$ cat src/rtl/cpu_pkg.sv
// Shared definitions for the mini CPU front end: widths, instruction field
// positions, opcode values and the fetch FSM state encoding.
// No logic lives here; latency and backpressure are properties of the users.
package cpu_pkg;

  localparam int PC_W    = 8;
  localparam int INSTR_W = 16;
  localparam int OPC_W   = 4;
  localparam int RD_W    = 4;
  localparam int IMM_W   = 8;

  // Instruction layout: [15:12] opcode, [11:8] rd, [7:0] imm/addr
  localparam int OPC_MSB = 15;
  localparam int OPC_LSB = 12;
  localparam int RD_MSB  = 11;
  localparam int RD_LSB  = 8;
  localparam int IMM_MSB = 7;
  localparam int IMM_LSB = 0;

  localparam logic [OPC_W-1:0] OP_LDI = 4'd1;
  localparam logic [OPC_W-1:0] OP_ADD = 4'd2;
  localparam logic [OPC_W-1:0] OP_SUB = 4'd3;
  localparam logic [OPC_W-1:0] OP_XOR = 4'd4;
  localparam logic [OPC_W-1:0] OP_LD  = 4'd5;
  localparam logic [OPC_W-1:0] OP_ST  = 4'd6;
  localparam logic [OPC_W-1:0] OP_JMP = 4'd7;

  typedef enum logic [2:0] {
    ST_IDLE  = 3'd0,
    ST_REQ   = 3'd1,
    ST_WAIT  = 3'd2,
    ST_HOLD  = 3'd3,
    ST_DRAIN = 3'd4
  } fetch_state_e;

  // Sequential fetch address; wraps naturally at 2^PC_W.
  function automatic logic [PC_W-1:0] pc_inc(input logic [PC_W-1:0] cur);
    return cur + 1'b1;
  endfunction

endpackage

$ cat src/rtl/fetch_ir_reg.sv
// Instruction register plus valid bit; priority squash > load > consume.
// Latency: loaded word visible the cycle after load_i.
// Backpressure: contents held unchanged until consume_i or squash_i.
// Ports: clk/rst; load_i with load_instr_i/load_pc_i; consume_i; squash_i;
//        valid_o, instr_o, pc_o (all registered).
module fetch_ir_reg import cpu_pkg::*; (
  input  logic               clk,
  input  logic               rst,
  input  logic               load_i,
  input  logic               consume_i,
  input  logic               squash_i,
  input  logic [INSTR_W-1:0] load_instr_i,
  input  logic [PC_W-1:0]    load_pc_i,
  output logic               valid_o,
  output logic [INSTR_W-1:0] instr_o,
  output logic [PC_W-1:0]    pc_o
);

  logic               valid_q, valid_d;
  logic [INSTR_W-1:0] instr_q, instr_d;
  logic [PC_W-1:0]    pc_q, pc_d;

  always_comb begin
    valid_d = valid_q;
    instr_d = instr_q;
    pc_d    = pc_q;
    if (squash_i) begin
      // Only the valid bit drops; stale data is harmless once invalid.
      valid_d = 1'b0;
    end else if (load_i) begin
      valid_d = 1'b1;
      instr_d = load_instr_i;
      pc_d    = load_pc_i;
    end else if (consume_i) begin
      valid_d = 1'b0;
    end
  end

  always_ff @(posedge clk) begin
    if (rst) begin
      valid_q <= 1'b0;
      instr_q <= '0;
      pc_q    <= '0;
    end else begin
      valid_q <= valid_d;
      instr_q <= instr_d;
      pc_q    <= pc_d;
    end
  end

  assign valid_o = valid_q;
  assign instr_o = instr_q;
  assign pc_o    = pc_q;

endmodule

$ cat src/rtl/instr_fetch_unit.sv
// Instruction fetch front end: PC, fetch FSM, one outstanding imem request.
// Latency: 1 cycle REQ + memory latency + 1 cycle HOLD; 3 cycles/instr at 1-cycle memory.
// Backpressure: instruction held stable while instr_ready=0, no new fetch issued.
// Ports: clk, rst (sync, active high), run; imem_req/imem_addr out and
//        imem_rvalid/imem_rdata in; instr_valid/instr_ready handshake with
//        opcode/rd/imm/instr_pc; redirect_valid/redirect_pc; pc status.
module instr_fetch_unit import cpu_pkg::*; (
  input  logic               clk,
  input  logic               rst,
  input  logic               run,
  output logic               imem_req,
  output logic [PC_W-1:0]    imem_addr,
  input  logic               imem_rvalid,
  input  logic [INSTR_W-1:0] imem_rdata,
  output logic               instr_valid,
  input  logic               instr_ready,
  output logic [OPC_W-1:0]   opcode,
  output logic [RD_W-1:0]    rd,
  output logic [IMM_W-1:0]   imm,
  output logic [PC_W-1:0]    instr_pc,
  input  logic               redirect_valid,
  input  logic [PC_W-1:0]    redirect_pc,
  output logic [PC_W-1:0]    pc
);

  fetch_state_e       state_q, state_d, fetch_next;
  logic [PC_W-1:0]    pc_q, pc_d;
  logic [PC_W-1:0]    addr_q, addr_d;
  logic               req_q, req_d;
  logic               ir_load, ir_consume, ir_squash;
  logic               ir_valid;
  logic [INSTR_W-1:0] ir_instr;

  always_comb begin
    state_d    = state_q;
    pc_d       = pc_q;
    ir_load    = 1'b0;
    ir_consume = 1'b0;
    ir_squash  = 1'b0;
    fetch_next = run ? ST_REQ : ST_IDLE;

    if (redirect_valid) begin
      pc_d      = redirect_pc;
      ir_squash = 1'b1;
      unique case (state_q)
        // The request pulsing this cycle is already on its way to memory,
        // so its response must be drained before refetching.
        ST_REQ:            state_d = ST_DRAIN;
        ST_WAIT, ST_DRAIN: state_d = imem_rvalid ? fetch_next : ST_DRAIN;
        default:           state_d = fetch_next;
      endcase
    end else begin
      unique case (state_q)
        ST_IDLE: if (run) state_d = ST_REQ;
        ST_REQ:  state_d = ST_WAIT;
        ST_WAIT: begin
          if (imem_rvalid) begin
            ir_load = 1'b1;
            pc_d    = pc_inc(pc_q);
            state_d = ST_HOLD;
          end
        end
        ST_HOLD: begin
          if (ir_valid && instr_ready) begin
            ir_consume = 1'b1;
            state_d    = fetch_next;
          end
        end
        ST_DRAIN: if (imem_rvalid) state_d = fetch_next;
        default:  state_d = ST_IDLE;
      endcase
    end

    // Request and address are flopped so imem_req has no path from inputs.
    req_d  = (state_d == ST_REQ);
    addr_d = req_d ? pc_d : addr_q;
  end

  always_ff @(posedge clk) begin
    if (rst) begin
      state_q <= ST_IDLE;
      pc_q    <= '0;
      req_q   <= 1'b0;
      addr_q  <= '0;
    end else begin
      state_q <= state_d;
      pc_q    <= pc_d;
      req_q   <= req_d;
      addr_q  <= addr_d;
    end
  end

  fetch_ir_reg u_ir (
    .clk          (clk),
    .rst          (rst),
    .load_i       (ir_load),
    .consume_i    (ir_consume),
    .squash_i     (ir_squash),
    .load_instr_i (imem_rdata),
    .load_pc_i    (pc_q),
    .valid_o      (ir_valid),
    .instr_o      (ir_instr),
    .pc_o         (instr_pc)
  );

  assign imem_req    = req_q;
  assign imem_addr   = addr_q;
  assign pc          = pc_q;
  assign instr_valid = ir_valid;
  assign opcode      = ir_instr[OPC_MSB:OPC_LSB];
  assign rd          = ir_instr[RD_MSB:RD_LSB];
  assign imm         = ir_instr[IMM_MSB:IMM_LSB];

endmodule
$ cat config.mk
export PLATFORM = asap7
export DESIGN_NAME = instr_fetch_unit
export DESIGN_NICKNAME = d
export VERILOG_FILES = /design/src/rtl/cpu_pkg.sv /design/src/rtl/fetch_ir_reg.sv /design/src/rtl/instr_fetch_unit.sv
export SDC_FILE = /design/constraint.sdc
export NUM_CORES = 1
export LEC_CHECK = 0
export BUFFER_PORTS_ARGS = -buffer_cell BUFx3_ASAP7_75t_R
export CAP_MARGIN = 20
export CORE_MARGIN = 1.5
export CORE_UTILIZATION = 58
export CORNER = BC
export CTS_BUF_LIST = BUFx2_ASAP7_75t_R BUFx4_ASAP7_75t_R BUFx8_ASAP7_75t_R
export CTS_CLUSTER_DIAMETER = 50
export CTS_CLUSTER_SIZE = 10
export DETAILED_ROUTE_END_ITERATION = 6
export PLACE_DENSITY = 0.92
export RECOVER_POWER = 100
export SYNTH_ARGS = -nofsm -noshare
export SYNTH_HDL_FRONTEND = slang
export SYNTH_SLANG_ARGS = --single-unit
$ cat constraint.sdc
# times in ps, capacitances in fF
create_clock -name clk -period 280 [get_ports clk]
set_input_delay 14 -clock clk [delete_from_list [all_inputs] [get_ports clk]]
set_output_delay 14 -clock clk [all_outputs]
set_load 2 [all_outputs]
After elaboration in Yosys (flattened, before gate mapping) --
Index checks and enable logic that the tools add are counted.
Cells by class: add/sub/neg operators 1, equal/unequal tests 5, multiplexer cells 21, bitwise logic cells 1, reductions and logical operators 6
Operators by type and width (number):
- $mux W8 | 3
- $mux W3 | 6
- $pmux W3 S5 | 1
- $mux W1 | 10
- $add A8 B1 Y8 const B | 1
- $eq A3 B1 Y1 const B | 2
- $eq A3 B2 Y1 const B | 2
- $pmux W3 S2 | 1
- $reduce_or A2 Y1 | 2
- $eq A3 B3 Y1 const B | 1
- $logic_not A3 Y1 | 1
- $reduce_and A2 Y1 | 1
- $reduce_bool A2 Y1 | 1
- $logic_and A1 B1 Y1 | 1
- $not A1 Y1 | 1
Word-level totals: bits in registers 45, word-level logic and storage cells 41

Logic depth before layout (Yosys ltp) --
Gate-level depths: netlist (run 1).
depth after elaboration 6, depth in mapped cells 7

Cells and area by module --
From an unflattened synthesis (run 1), not the netlist that was laid out.
Second synthesis, totals: cell total of the unflattened synthesis 250, area total of the unflattened synthesis 31.274 um^2
By module, submodules not included:
- instr_fetch_unit | instances 1, cells an instance 137, area an instance 16.548 um^2, seq. area each 5.832 um^2
- fetch_ir_reg | instances 1, cells an instance 113, area an instance 14.726 um^2, seq. area each 7.290 um^2

Least setup slack after synthesis (run 1) --
Ideal clock, no wire load.
path type reg-to-reg, from register pc_q[0] (netlist: pc[0]), to register addr_q[3] (netlist: imem_addr[3]), setup time 10.1 ps, arrival time 184.9 ps, required time 269.9 ps, path slack 85.0 ps, cell stages (with the launch flop) 6, cell sequence DFFHQNx1 -> OR2x2 -> OR5x1 -> OR4x1 -> OA211x2 -> OA211x2
Between the ends: longest elaborated chain between the ends 4
RTL lines:
- start: declaration | RTL line instr_fetch_unit.sv:27 | logic [PC_W-1:0] pc_q, pc_d;
- start signal: assignment | RTL line instr_fetch_unit.sv:87 | pc_q <= pc_d;
- $add A8 B1 Y8 | RTL line cpu_pkg.sv:38 | return cur + 1'b1;
- $mux W8 | RTL line instr_fetch_unit.sv:57 | if (imem_rvalid) begin
- $mux W8 | RTL line instr_fetch_unit.sv:53 | unique case (state_q)
- $mux W8 | RTL line instr_fetch_unit.sv:42 | if (redirect_valid) begin
- end signal: assignment | RTL line instr_fetch_unit.sv:89 | addr_q <= addr_d;
- end: declaration | RTL line instr_fetch_unit.sv:28 | logic [PC_W-1:0] addr_q, addr_d;
No other way between the ends. A chain may end at the register's enable or synchronous reset.

Final worst setup path (run 1) --
from register state_q[0], to register addr_q[1] (netlist: imem_addr[1])
Between the ends: longest elaborated chain between the ends 5, elaborated cells between the ends (all ways) 16, classes of those cells 5 x eq/ne; 9 x mux; 2 x reduce/logical
RTL lines:
- start: declaration | RTL line instr_fetch_unit.sv:26 | fetch_state_e state_q, state_d, fetch_next;
- start signal: assignment | RTL line instr_fetch_unit.sv:86 | state_q <= state_d;
- $eq A3 B3 Y1 or $eq A3 B2 Y1 (tied branches) | RTL line instr_fetch_unit.sv:45, instr_fetch_unit.sv:53
- $reduce_or A2 Y1 | RTL line instr_fetch_unit.sv:45 | unique case (state_q)
- $pmux W3 S2 | RTL line instr_fetch_unit.sv:45
- $mux W3 | RTL line instr_fetch_unit.sv:42
- $eq A3 B1 Y1 | RTL line instr_fetch_unit.sv:75 | req_d = (state_d == ST_REQ);
Several ways; a longest one is shown, not always the timed one.

==> results of run 1 <==
## registers in the layout (all words and copies together) (netlist names)
register      flops
u_ir.instr_o     16
u_ir.valid_o      1
state_q           3
imem_req          1
pc                8
u_ir.pc_o         8
imem_addr         8
## worst max-delay path, delay by kind of cell (launching register included)
kind / cells / cell delay, ps
compound gates: 1 / 29
buf+inv: 1 / 23
simple gates: 3 / 106
flops: 1 / 53
## worst paths after layout
path / startpoint / to / slack, ps / cells after the start
setup / recovery: state_q[0]$_SDFF_PP0_ / imem_addr[1]$_SDFFE_PP0P_ / 58 / 5
hold / removal: imem_rdata[3] / u_ir.instr_o[3]$_SDFFE_PP0P_ / 2 / 3
setup reg to reg: state_q[0]$_SDFF_PP0_ / imem_addr[1]$_SDFFE_PP0P_ / 58 / 5
hold reg to reg: imem_addr[0]$_SDFFE_PP0P_ / imem_addr[0]$_SDFFE_PP0P_ / 45 / 1
## power by group through the flow
stage / clock, mW / sequential (mW) / combinational [mW]
after CTS: 0.111 / 0.265 / 0.100
after global routing: 0.118 / 0.266 / 0.101
after floorplan: 0 / 0.273 / 0.0647
after detailed placement: 0 / 0.275 / 0.0940
final: 0.110 / 0.265 / 0.0967
after global placement: 0 / 0.275 / 0.0931
## logic make-up (layout without fill, tap and decap cells)
kind of cell / Yosys count / in the layout / share of synthesized area [%]
flops: 45 / 45 / 42.2
simple gates: 79 / 79 / 23.5
compound gates: 57 / 57 / 23.0
buf+inv: 67 / 153 / 11.3
## layout by cell type, fill, tap and decap left out
cell,Yosys,final
AOI21x1,2,2
AOI211x1,1,1
AND5x1,3,3
NAND2x1,10,10
OR2x2,24,24
DFFHQNx1,45,45
INVx1,48,49
OA21x2,3,3
NAND3x1,1,1
AO21x1,9,9
AND3x1,4,4
NOR2x1,10,10
OR4x1,8,8
AO221x1,2,2
AO22x1,1,1
BUFx3,4,30
AND4x1,5,5
OA211x2,31,31
INVx3,0,2
OR5x1,2,2
AO31x2,5,5
OA22x2,3,3
AND2x2,9,9
INVx2,3,3
BUFx2,12,69
OR3x1,3,3
## area by class of cell
type                            instances  share of cell area (%)
Clock inverter                          3                   0.520
Multi-Input combinational cell        136                    36.9
Clock buffer                            5                   0.929
Tap cell                               52                    3.87
Timing Repair Buffer                   94                    18.6
Inverter                               51                    5.76
Sequential cell                        45                    33.5
## synthesized netlist by cell type, types with 5 or more instances
cell type,count,share of area (%)
INVx1,48,6.8
OR4x1,8,2.6
NOR2x1,10,2.8
AO21x1,9,2.5
BUFx2,12,2.8
NAND2x1,10,2.8
OA211x2,31,12
DFFHQNx1,45,42
OR2x2,24,6.8
AND2x2,9,2.5
AND4x1,5,1.6
AO31x2,5,3.8
## layer usage
layer | vias to the layer above | wire length [um]
M1 | 997 | -
M2 | 1271 | 246
M3 | 204 | 324
M4 | 46 | 73
M5 | 0 | 40
M6 | 0 | 0
M7 | - | 0
## through the flow
stage / instance area (sq um) / utilization [%] / total power [mW] / instances
after floorplan: 31.1 / - / 0.338 / 248
after global placement: 37.8 / 73.8 / 0.368 / 357
after detailed placement: 37.8 / 73.8 / 0.369 / 357
after CTS: 39.7 / 77.6 / 0.477 / 384
after global routing: 39.2 / 76.6 / 0.485 / 386
final: 39.2 / 76.6 / 0.472 / 386
## timing repair
action / 4_1_cts / 5_1_grt
hold endpoints to repair: 23 / 2
hold buffers: 19 / 2
setup endpoints to repair: 0 / 0
==> results.toml, run 1 <==
[drt]
drt_pass1_iterations = 2
drc = 0
drtAntennaViolNets = 0
drt-initial-drc-count = 75
wl_per_cell_um = 1.77
vias_per_cell = 6.52
wl_um = 685
dr_total_vias = 2518

[power]
power_frac_seq_pct = 56.2
p_sw_share_pct = 28.4
switching_power_mw = 0.134
p_per_area_mw_per_mm2 = 12000
clkPwrFrac_pct = 23.3
vdd.ir_drop.worst_mv = 2.81
p_leak_nw = 24.8
power.internal_mw = 0.338
combPwrFrac_pct = 20.5

[finish]
nFillCells = 256
register_area_sq_um = 13.1
fin_nets = 363
syn_to_final_growth_pct = 26.2
drive_above_1_share_pct = 53.6
multi_input_area_sq_um = 14.5
diodes = 0

[synthesis]
post_synth_inst_count = 248
yosysUniqueCellTypes = 25
seq_area_frac_synth_pct = 42.2
ys_async_sr_fraction_pct = 0
syn_avg_cell_area_sq_um = 0.125
ys_seq_elements = 45
synth_flop_cell = "DFFHQNx1"
syn_nets = 278
synthesis.area_sq_um = 31.1
yosys_warnings = 1

[clock_tree]
htree_levels = 2
tritoncts = "done"
clockBufferDepth = 2
cts_root_buffer = "BUFx2"
cts_buffers = 5
numClockSinks = 45
path_clk_slew_ps = 31
cts-resized-gates = 0
cts_setup_buffers = 0
clk_latency_ps = 41

[die]
dieWidth_um = 10.3
die-height_um = 10.3
dieArea_sq_um = 107
initial_core_util_pct = 60.7
core_sq_um = 51.2
row_count = 26
ios = 72

[setup_path]
cp_max_fo = 8
critPathCaptureType = "register"
cp_cell_sequence = "INVx1 -> OR4x1 -> AND4x1 -> NAND3x1 -> OA211x2"
start_kind = "register"
critPathArrivalTime_ps = 254
cp_slowest_cell = "DFFHQNx1"
critPathMaxStageDelay_ps = 53
critPathRequiredTime_ps = 312
worstSetupPathType = "register to register"

[global_routing]
grtUsageTotal_pct = 7.77
m3_usage_pct = 15.4
busiest_layer = "M2"
m2_usage_pct = 16.7
grt_pass1_vias = 2326
grt_max_degree = 31
grt_pass1_wl_um = 1100
grt_util_m4_pct = 2.68
grt-ovfl-total = 0

[sta]
setup_viol = 0
tightest_slew_ps = 127
max_freq_ghz = 4.51
finalCritPeriodShare_pct = 79.2
relSlewSlack_pct = 60.3
finalCriticalPeriod_ps = 222
tns_ps = 0
hold_ws_ps = 2.41
final.setup.worst_slack_ps = 58.3
rsz0062_at_grt = "false"
fin_worst_skew_ps = 4.29
hold_viol_final = 0
maxSlewViolCount = 0

[place]
gp_congestion = 0.534
dp_slack_ps = 64.3
io_buffers = 71
place_hpwl_um = 516

[status]
status = "finished, final reports clean"

[run]
max-cap-violations = 0

[hold_path]
min_path_type = "input pin to register"
No activity file was read; power rests on OpenSTA's default activity.
==> run 2, diff against run 1 <==
- CORE_UTILIZATION: 58 -> 54
- PLACE_DENSITY: 0.92 -> 0.87
- clock period: 280 -> 230 ps (I/O delays scaled with it)
==> run 2 against run 1 <==
First-iteration DRC count is 5.3% higher. Register-to-register slack worse by 40 ps. Core utilization is 2.0 points lower. Clock skew is 0.88 ps lower. Critical endpoint is now u_ir.instr_o[0]$_SDFFE_PP0P_.
==> results.toml, run 2 (synthesized netlist as in run 1, its figures left out) <==
[status]
status = "finished, final reports clean"

[global_routing]
grt_pass1_vias = 2542
grt-ovfl-total = 0
grtUsageTotal_pct = 7.99
grt_max_degree = 36
grt_pass1_wl_um = 1160

[finish]
syn_to_final_growth_pct = 32.3
diodes = 0
final_util_pct = 74.6
stdcell_count = 412
final_cell_mix = "87 x BUFx2, 49 x INVx1, 45 x DFFHQNx1"
register_area_sq_um = 13.1
nFillCells = 287
multi_input_area_sq_um = 14.5
fin_nets = 387
final_common_cell = "BUFx2"
drive_above_1_share_pct = 56.7
largest_reg_flops = 16

[sta]
max_freq_ghz = 4.72
rsz0062_at_grt = "false"
hold_viol_final = 0
fin_worst_skew_ps = 3.41
relSlewSlack_pct = 76.8
finalCriticalPeriod_ps = 212
maxSlewViolCount = 0
final.setup.worst_slack_ps = 18.1
tns_ps = 0
setup_viol = 0
tightest_slew_ps = 74.1
finalCritPeriodShare_pct = 92.1
hold_ws_ps = 2.33

[power]
switching_power_mw = 0.169
p_sw_share_pct = 28.7
power_frac_seq_pct = 54.8
combPwrFrac_pct = 21.9
p_per_area_mw_per_mm2 = 14300
power.internal_mw = 0.419
clkPwrFrac_pct = 23.4
p_leak_nw = 26.2
vdd.ir_drop.worst_mv = 3.89

[setup_path]
regToRegStartpoint = "state_q[1]$_SDFF_PP0_"
cp_max_fo = 27
cp.depth = 5
crit_buf_inv = 2
critPathMaxStageDelay_ps = 54
start_kind = "register"
regToRegSetupSlack_ps = 18
critPathCaptureType = "register"
rr_endpoint = "u_ir.instr_o[0]$_SDFFE_PP0P_"
cp_slowest_cell = "DFFHQNx1"
critPathArrivalTime_ps = 245
critPathTopFamily = "buffers and inverters"
cp_cell_sequence = "INVx1 -> AND5x1 -> BUFx2 -> OR2x2 -> OA211x2"
critPathRequiredTime_ps = 263
worstSetupPathType = "register to register"
cp-startpoint = "state_q[1]$_SDFF_PP0_"
crit_end = "u_ir.instr_o[0]$_SDFFE_PP0P_"
rr_worst_depth = 5

[clock_tree]
tritoncts = "done"
clk_latency_ps = 40
path_clk_slew_ps = 30
cts_buffers = 5
clockBufferDepth = 2
cts_root_buffer = "BUFx2"
htree_levels = 2
cts_setup_buffers = 0
numClockSinks = 45

[place]
gp_congestion = 0.540
placed_cells = 365
place_hpwl_um = 517
io_buffers = 71
dp_slack_ps = 29.7

[drt]
wl_um = 726
drt_pass1_iterations = 4
drt-initial-drc-count = 79
dr_total_vias = 2524
vias_per_cell = 6.13
drc = 0
wl_per_cell_um = 1.76
drtAntennaViolNets = 0

[die]
dieArea_sq_um = 112
initial_core_util_pct = 56.4
row_count = 27
ios = 72
core_sq_um = 55.1
die-height_um = 10.6
dieWidth_um = 10.6

[run]
max-cap-violations = 0

[hold_path]
min_path_type = "input pin to register"
[run 2: changes by cell type in the layout (fill, tap and decap cells not counted)]
cell,before,now
BUFx2,69,87
BUFx3,30,36
[run 2: per-layer routing]
metal  wire [um]  vias to the layer above  track usage, %  share of wire (%)
M2           256                     1266            16.9                 35
M3           357                      164            16.6                 49
M5            41                        0            2.54                5.6
M4            71                       49            2.70                9.8
M7             0                        -               0                  0
M6             0                        0               0                  0
M1             -                     1045               -                  -
[run 2: cell type report]
cell class | count | share of cell area (%)
tap | 54 | 3.83
inverter | 51 | 5.50
clock inverter | 3 | 0.496
multi-input combinational | 136 | 35.2
timing repair buffer | 118 | 22.2
sequential | 45 | 31.9
clock buffer | 5 | 0.887
[run 2: power by group through the flow]
stage	Sequential [mW]	Clock [mW]	Combinational, mW
floorplan	0.332	0	0.0788
global placement	0.333	0	0.118
detailed placement	0.334	0	0.118
CTS	0.322	0.137	0.133
global route	0.323	0.146	0.134
finish	0.322	0.137	0.128
[run 2: how the worst min path moves through the flow]
stage,start,endpoint,slack (ps),cells after the start
5_1_grt,redirect_pc[4],pc[4]$_SDFF_PP0_,1,3
3_3_place_gp,rst,imem_addr[0]$_SDFFE_PP0P_,28,2
2_1_floorplan,imem_rdata[0],u_ir.instr_o[0]$_SDFFE_PP0P_,23,1
4_1_cts,redirect_pc[1],pc[1]$_SDFF_PP0_,1,4
6_report,redirect_pc[4],pc[4]$_SDFF_PP0_,2,3
3_5_place_dp,rst,imem_addr[0]$_SDFFE_PP0P_,27,2
[run 2: what timing repair did]
| action | CTS | global route |
|---|---|---|
| hold buffers | 37 | 2 |
| gates resized for setup | 0 | 0 |
| hold endpoints to repair | 26 | 2 |
| setup endpoints to repair | 0 | 0 |
[run 2: metrics by stage]
stage / area, sq um / total power [mW]
4_1_cts: 41.6 / 0.592
5_1_grt: 41.1 / 0.603
6_report: 41.1 / 0.588
3_3_place_gp: 38.3 / 0.451
2_1_floorplan: 31.1 / 0.411
3_5_place_dp: 38.3 / 0.452
[run 2: tightest hold or removal path, delay by kind of cell]
kind / cells / cell delay, ps
compound gates: 1 / 22
simple gates: 1 / 14
buf+inv: 1 / 10
==> run 3, diff against run 2 <==
--- a/config.mk
+++ b/config.mk
@@ -8,4 +8,5 @@
 export BUFFER_PORTS_ARGS = -buffer_cell BUFx3_ASAP7_75t_R
 export CAP_MARGIN = 20
+export CORE_ASPECT_RATIO = 1.5
 export CORE_MARGIN = 1.5
 export CORE_UTILIZATION = 54
@@ -17,4 +18,5 @@
 export PLACE_DENSITY = 0.87
 export RECOVER_POWER = 100
+export REMOVE_ABC_BUFFERS = 1
 export SYNTH_ARGS = -nofsm -noshare
 export SYNTH_HDL_FRONTEND = slang
==> constraint.sdc (replaced) <==
# times in ps, capacitances in fF
create_clock -name clk -period 230 [get_ports clk]
set_input_delay 34.5 -clock clk [delete_from_list [all_inputs] [get_ports clk]]
set_output_delay 34.5 -clock clk [all_outputs]
set_load 2 [all_outputs]
==> run 3 against run 2 <==
Count of clock-buffer cells in the layout grew 1. Sequential share of layout area grew 2.1 points. Maximum frequency grew 1.8%. Clock power shrank 3%. Power shrank 3.4%. First-iteration DRC count shrank 63%. Core utilization shrank 4.2 points. Worst hold slack gained 2.3 ps. Global-route usage shrank 0.69 points. Critical endpoint is now imem_addr[7]$_SDFFE_PP0P_.
==> results.toml, run 3 (synthesized netlist as in run 1, its figures left out) <==
[status]
status = "finished, final reports clean"

[sta]
finalCritPeriodShare_pct = 90.5
max_freq_ghz = 4.80
finalCriticalPeriod_ps = 208
maxSlewViolCount = 0
relSlewSlack_pct = 77.7
rsz0062_at_grt = "false"
tightest_slew_ps = 71.2
tns_ps = 0
fin_worst_skew_ps = 3.60
hold_viol_final = 0
setup_viol = 0

[setup_path]
start_kind = "register"
cp_max_fo = 8
critPathRequiredTime_ps = 262
regToRegSetupSlack_ps = 22
critPathArrivalTime_ps = 240
critPathCaptureType = "register"
worstSetupPathType = "register to register"

[clock_tree]
cts_root_buffer = "BUFx2"
clk_latency_ps = 40
tritoncts = "done"
cts_buffers = 5
cts_setup_buffers = 0
path_clk_slew_ps = 29
htree_levels = 2
clockBufferDepth = 2
cts-resized-gates = 0
numClockSinks = 45
cts_hold_buf = 0

[global_routing]
grtUsageTotal_pct = 7.30
grt_pass1_wl_um = 1080
grt_pass1_vias = 2317
grt-ovfl-total = 0
grt_max_degree = 30

[finish]
largest_reg_flops = 16
final_common_cell = "BUFx2"
syn_to_final_growth_pct = 24.2
final_cell_mix = "50 x BUFx2, 49 x INVx1, 45 x DFFHQNx1"
fin_nets = 348
drive_above_1_share_pct = 51.4
diodes = 0

[power]
p_per_area_mw_per_mm2 = 14700
p_leak_nw = 24.4
report.power.total_mw = 0.568
vdd.ir_drop.worst_mv = 3.28

[die]
row_count = 33
ios = 72
initial_core_util_pct = 56.7
core_sq_um = 54.9
dieArea_sq_um = 113
die-height_um = 12.3
dieWidth_um = 9.19

[drt]
dr_wl_m3_um = 319
drc = 0
drtAntennaViolNets = 0
wl_m2_um = 257
vias_per_cell = 6.14
drt_pass1_iterations = 3
drt-initial-drc-count = 29
wl_per_cell_um = 1.71
wl_um = 657
dr_total_vias = 2363
m4_length_um = 52

[run]
max-cap-violations = 0

[place]
place_hpwl_um = 521
gp_congestion = 0.555
io_buffers = 71

[hold_path]
min_path_type = "input pin to register"
[run 3: metal layers]
metal  up-vias  GRT usage [%]  share of wire [%]
M3         141           14.9                 49
M7           -              0                  0
M4          31           2.83                7.9
M6           0              0                  0
M1         967              -                  -
M5           0           2.36                4.1
M2        1224           15.4                 39
[run 3: report_power, final]
group / switching [mW] / leakage, nW / internal (mW)
registers: 0.0105 / 7.35 / 0.312
logic: 0.0528 / 16.7 / 0.0600
clock network: 0.0950 / 0.326 / 0.0381
[run 3: through the flow]
step                utilization (%)  cell area (sq um)  worst slack (ps)  hold slack [ps]  std cells
global route                   70.4               38.6              15.2             4.06        385
finish                         70.4               38.6              21.7             4.67        385
CTS                            71.6               39.2              24.8             4.67        385
detailed placement             70.5               38.7              24.2             41.0        377
floorplan                         -               29.9              6.11             29.8        232
global placement               70.5               38.7              29.8             41.1        377
[run 3: layout make-up]
| cell class | count | area [sq um] |
|---|---|---|
| Clock buffer | 6 | 0.437 |
| Clock inverter | 2 | 0.117 |
| Fill cell | 323 | 16.3 |
| Inverter | 51 | 2.26 |
| Multi-Input combinational cell | 136 | 14.5 |
| Sequential cell | 45 | 13.1 |
| Tap cell | 66 | 1.92 |
| Timing Repair Buffer | 79 | 6.27 |
[run 3: worst max-delay path, stage by stage (launching register included)]
cell and delay (ps):
DFFHQNx1 52, INVx1 22, OR4x1 32, AND4x1 27, NAND3x1 36, OA211x2 27
[run 3: final timing paths]
check / start / to / cells past startpoint
setup / recovery: state_q[0]$_SDFF_PP0_ / imem_addr[7]$_SDFFE_PP0P_ / 5
hold / removal: rst / state_q[2]$_SDFF_PP0_ / 2
setup reg to reg: state_q[0]$_SDFF_PP0_ / imem_addr[7]$_SDFFE_PP0P_ / 5
hold reg to reg: imem_addr[0]$_SDFFE_PP0P_ / imem_addr[0]$_SDFFE_PP0P_ / 1
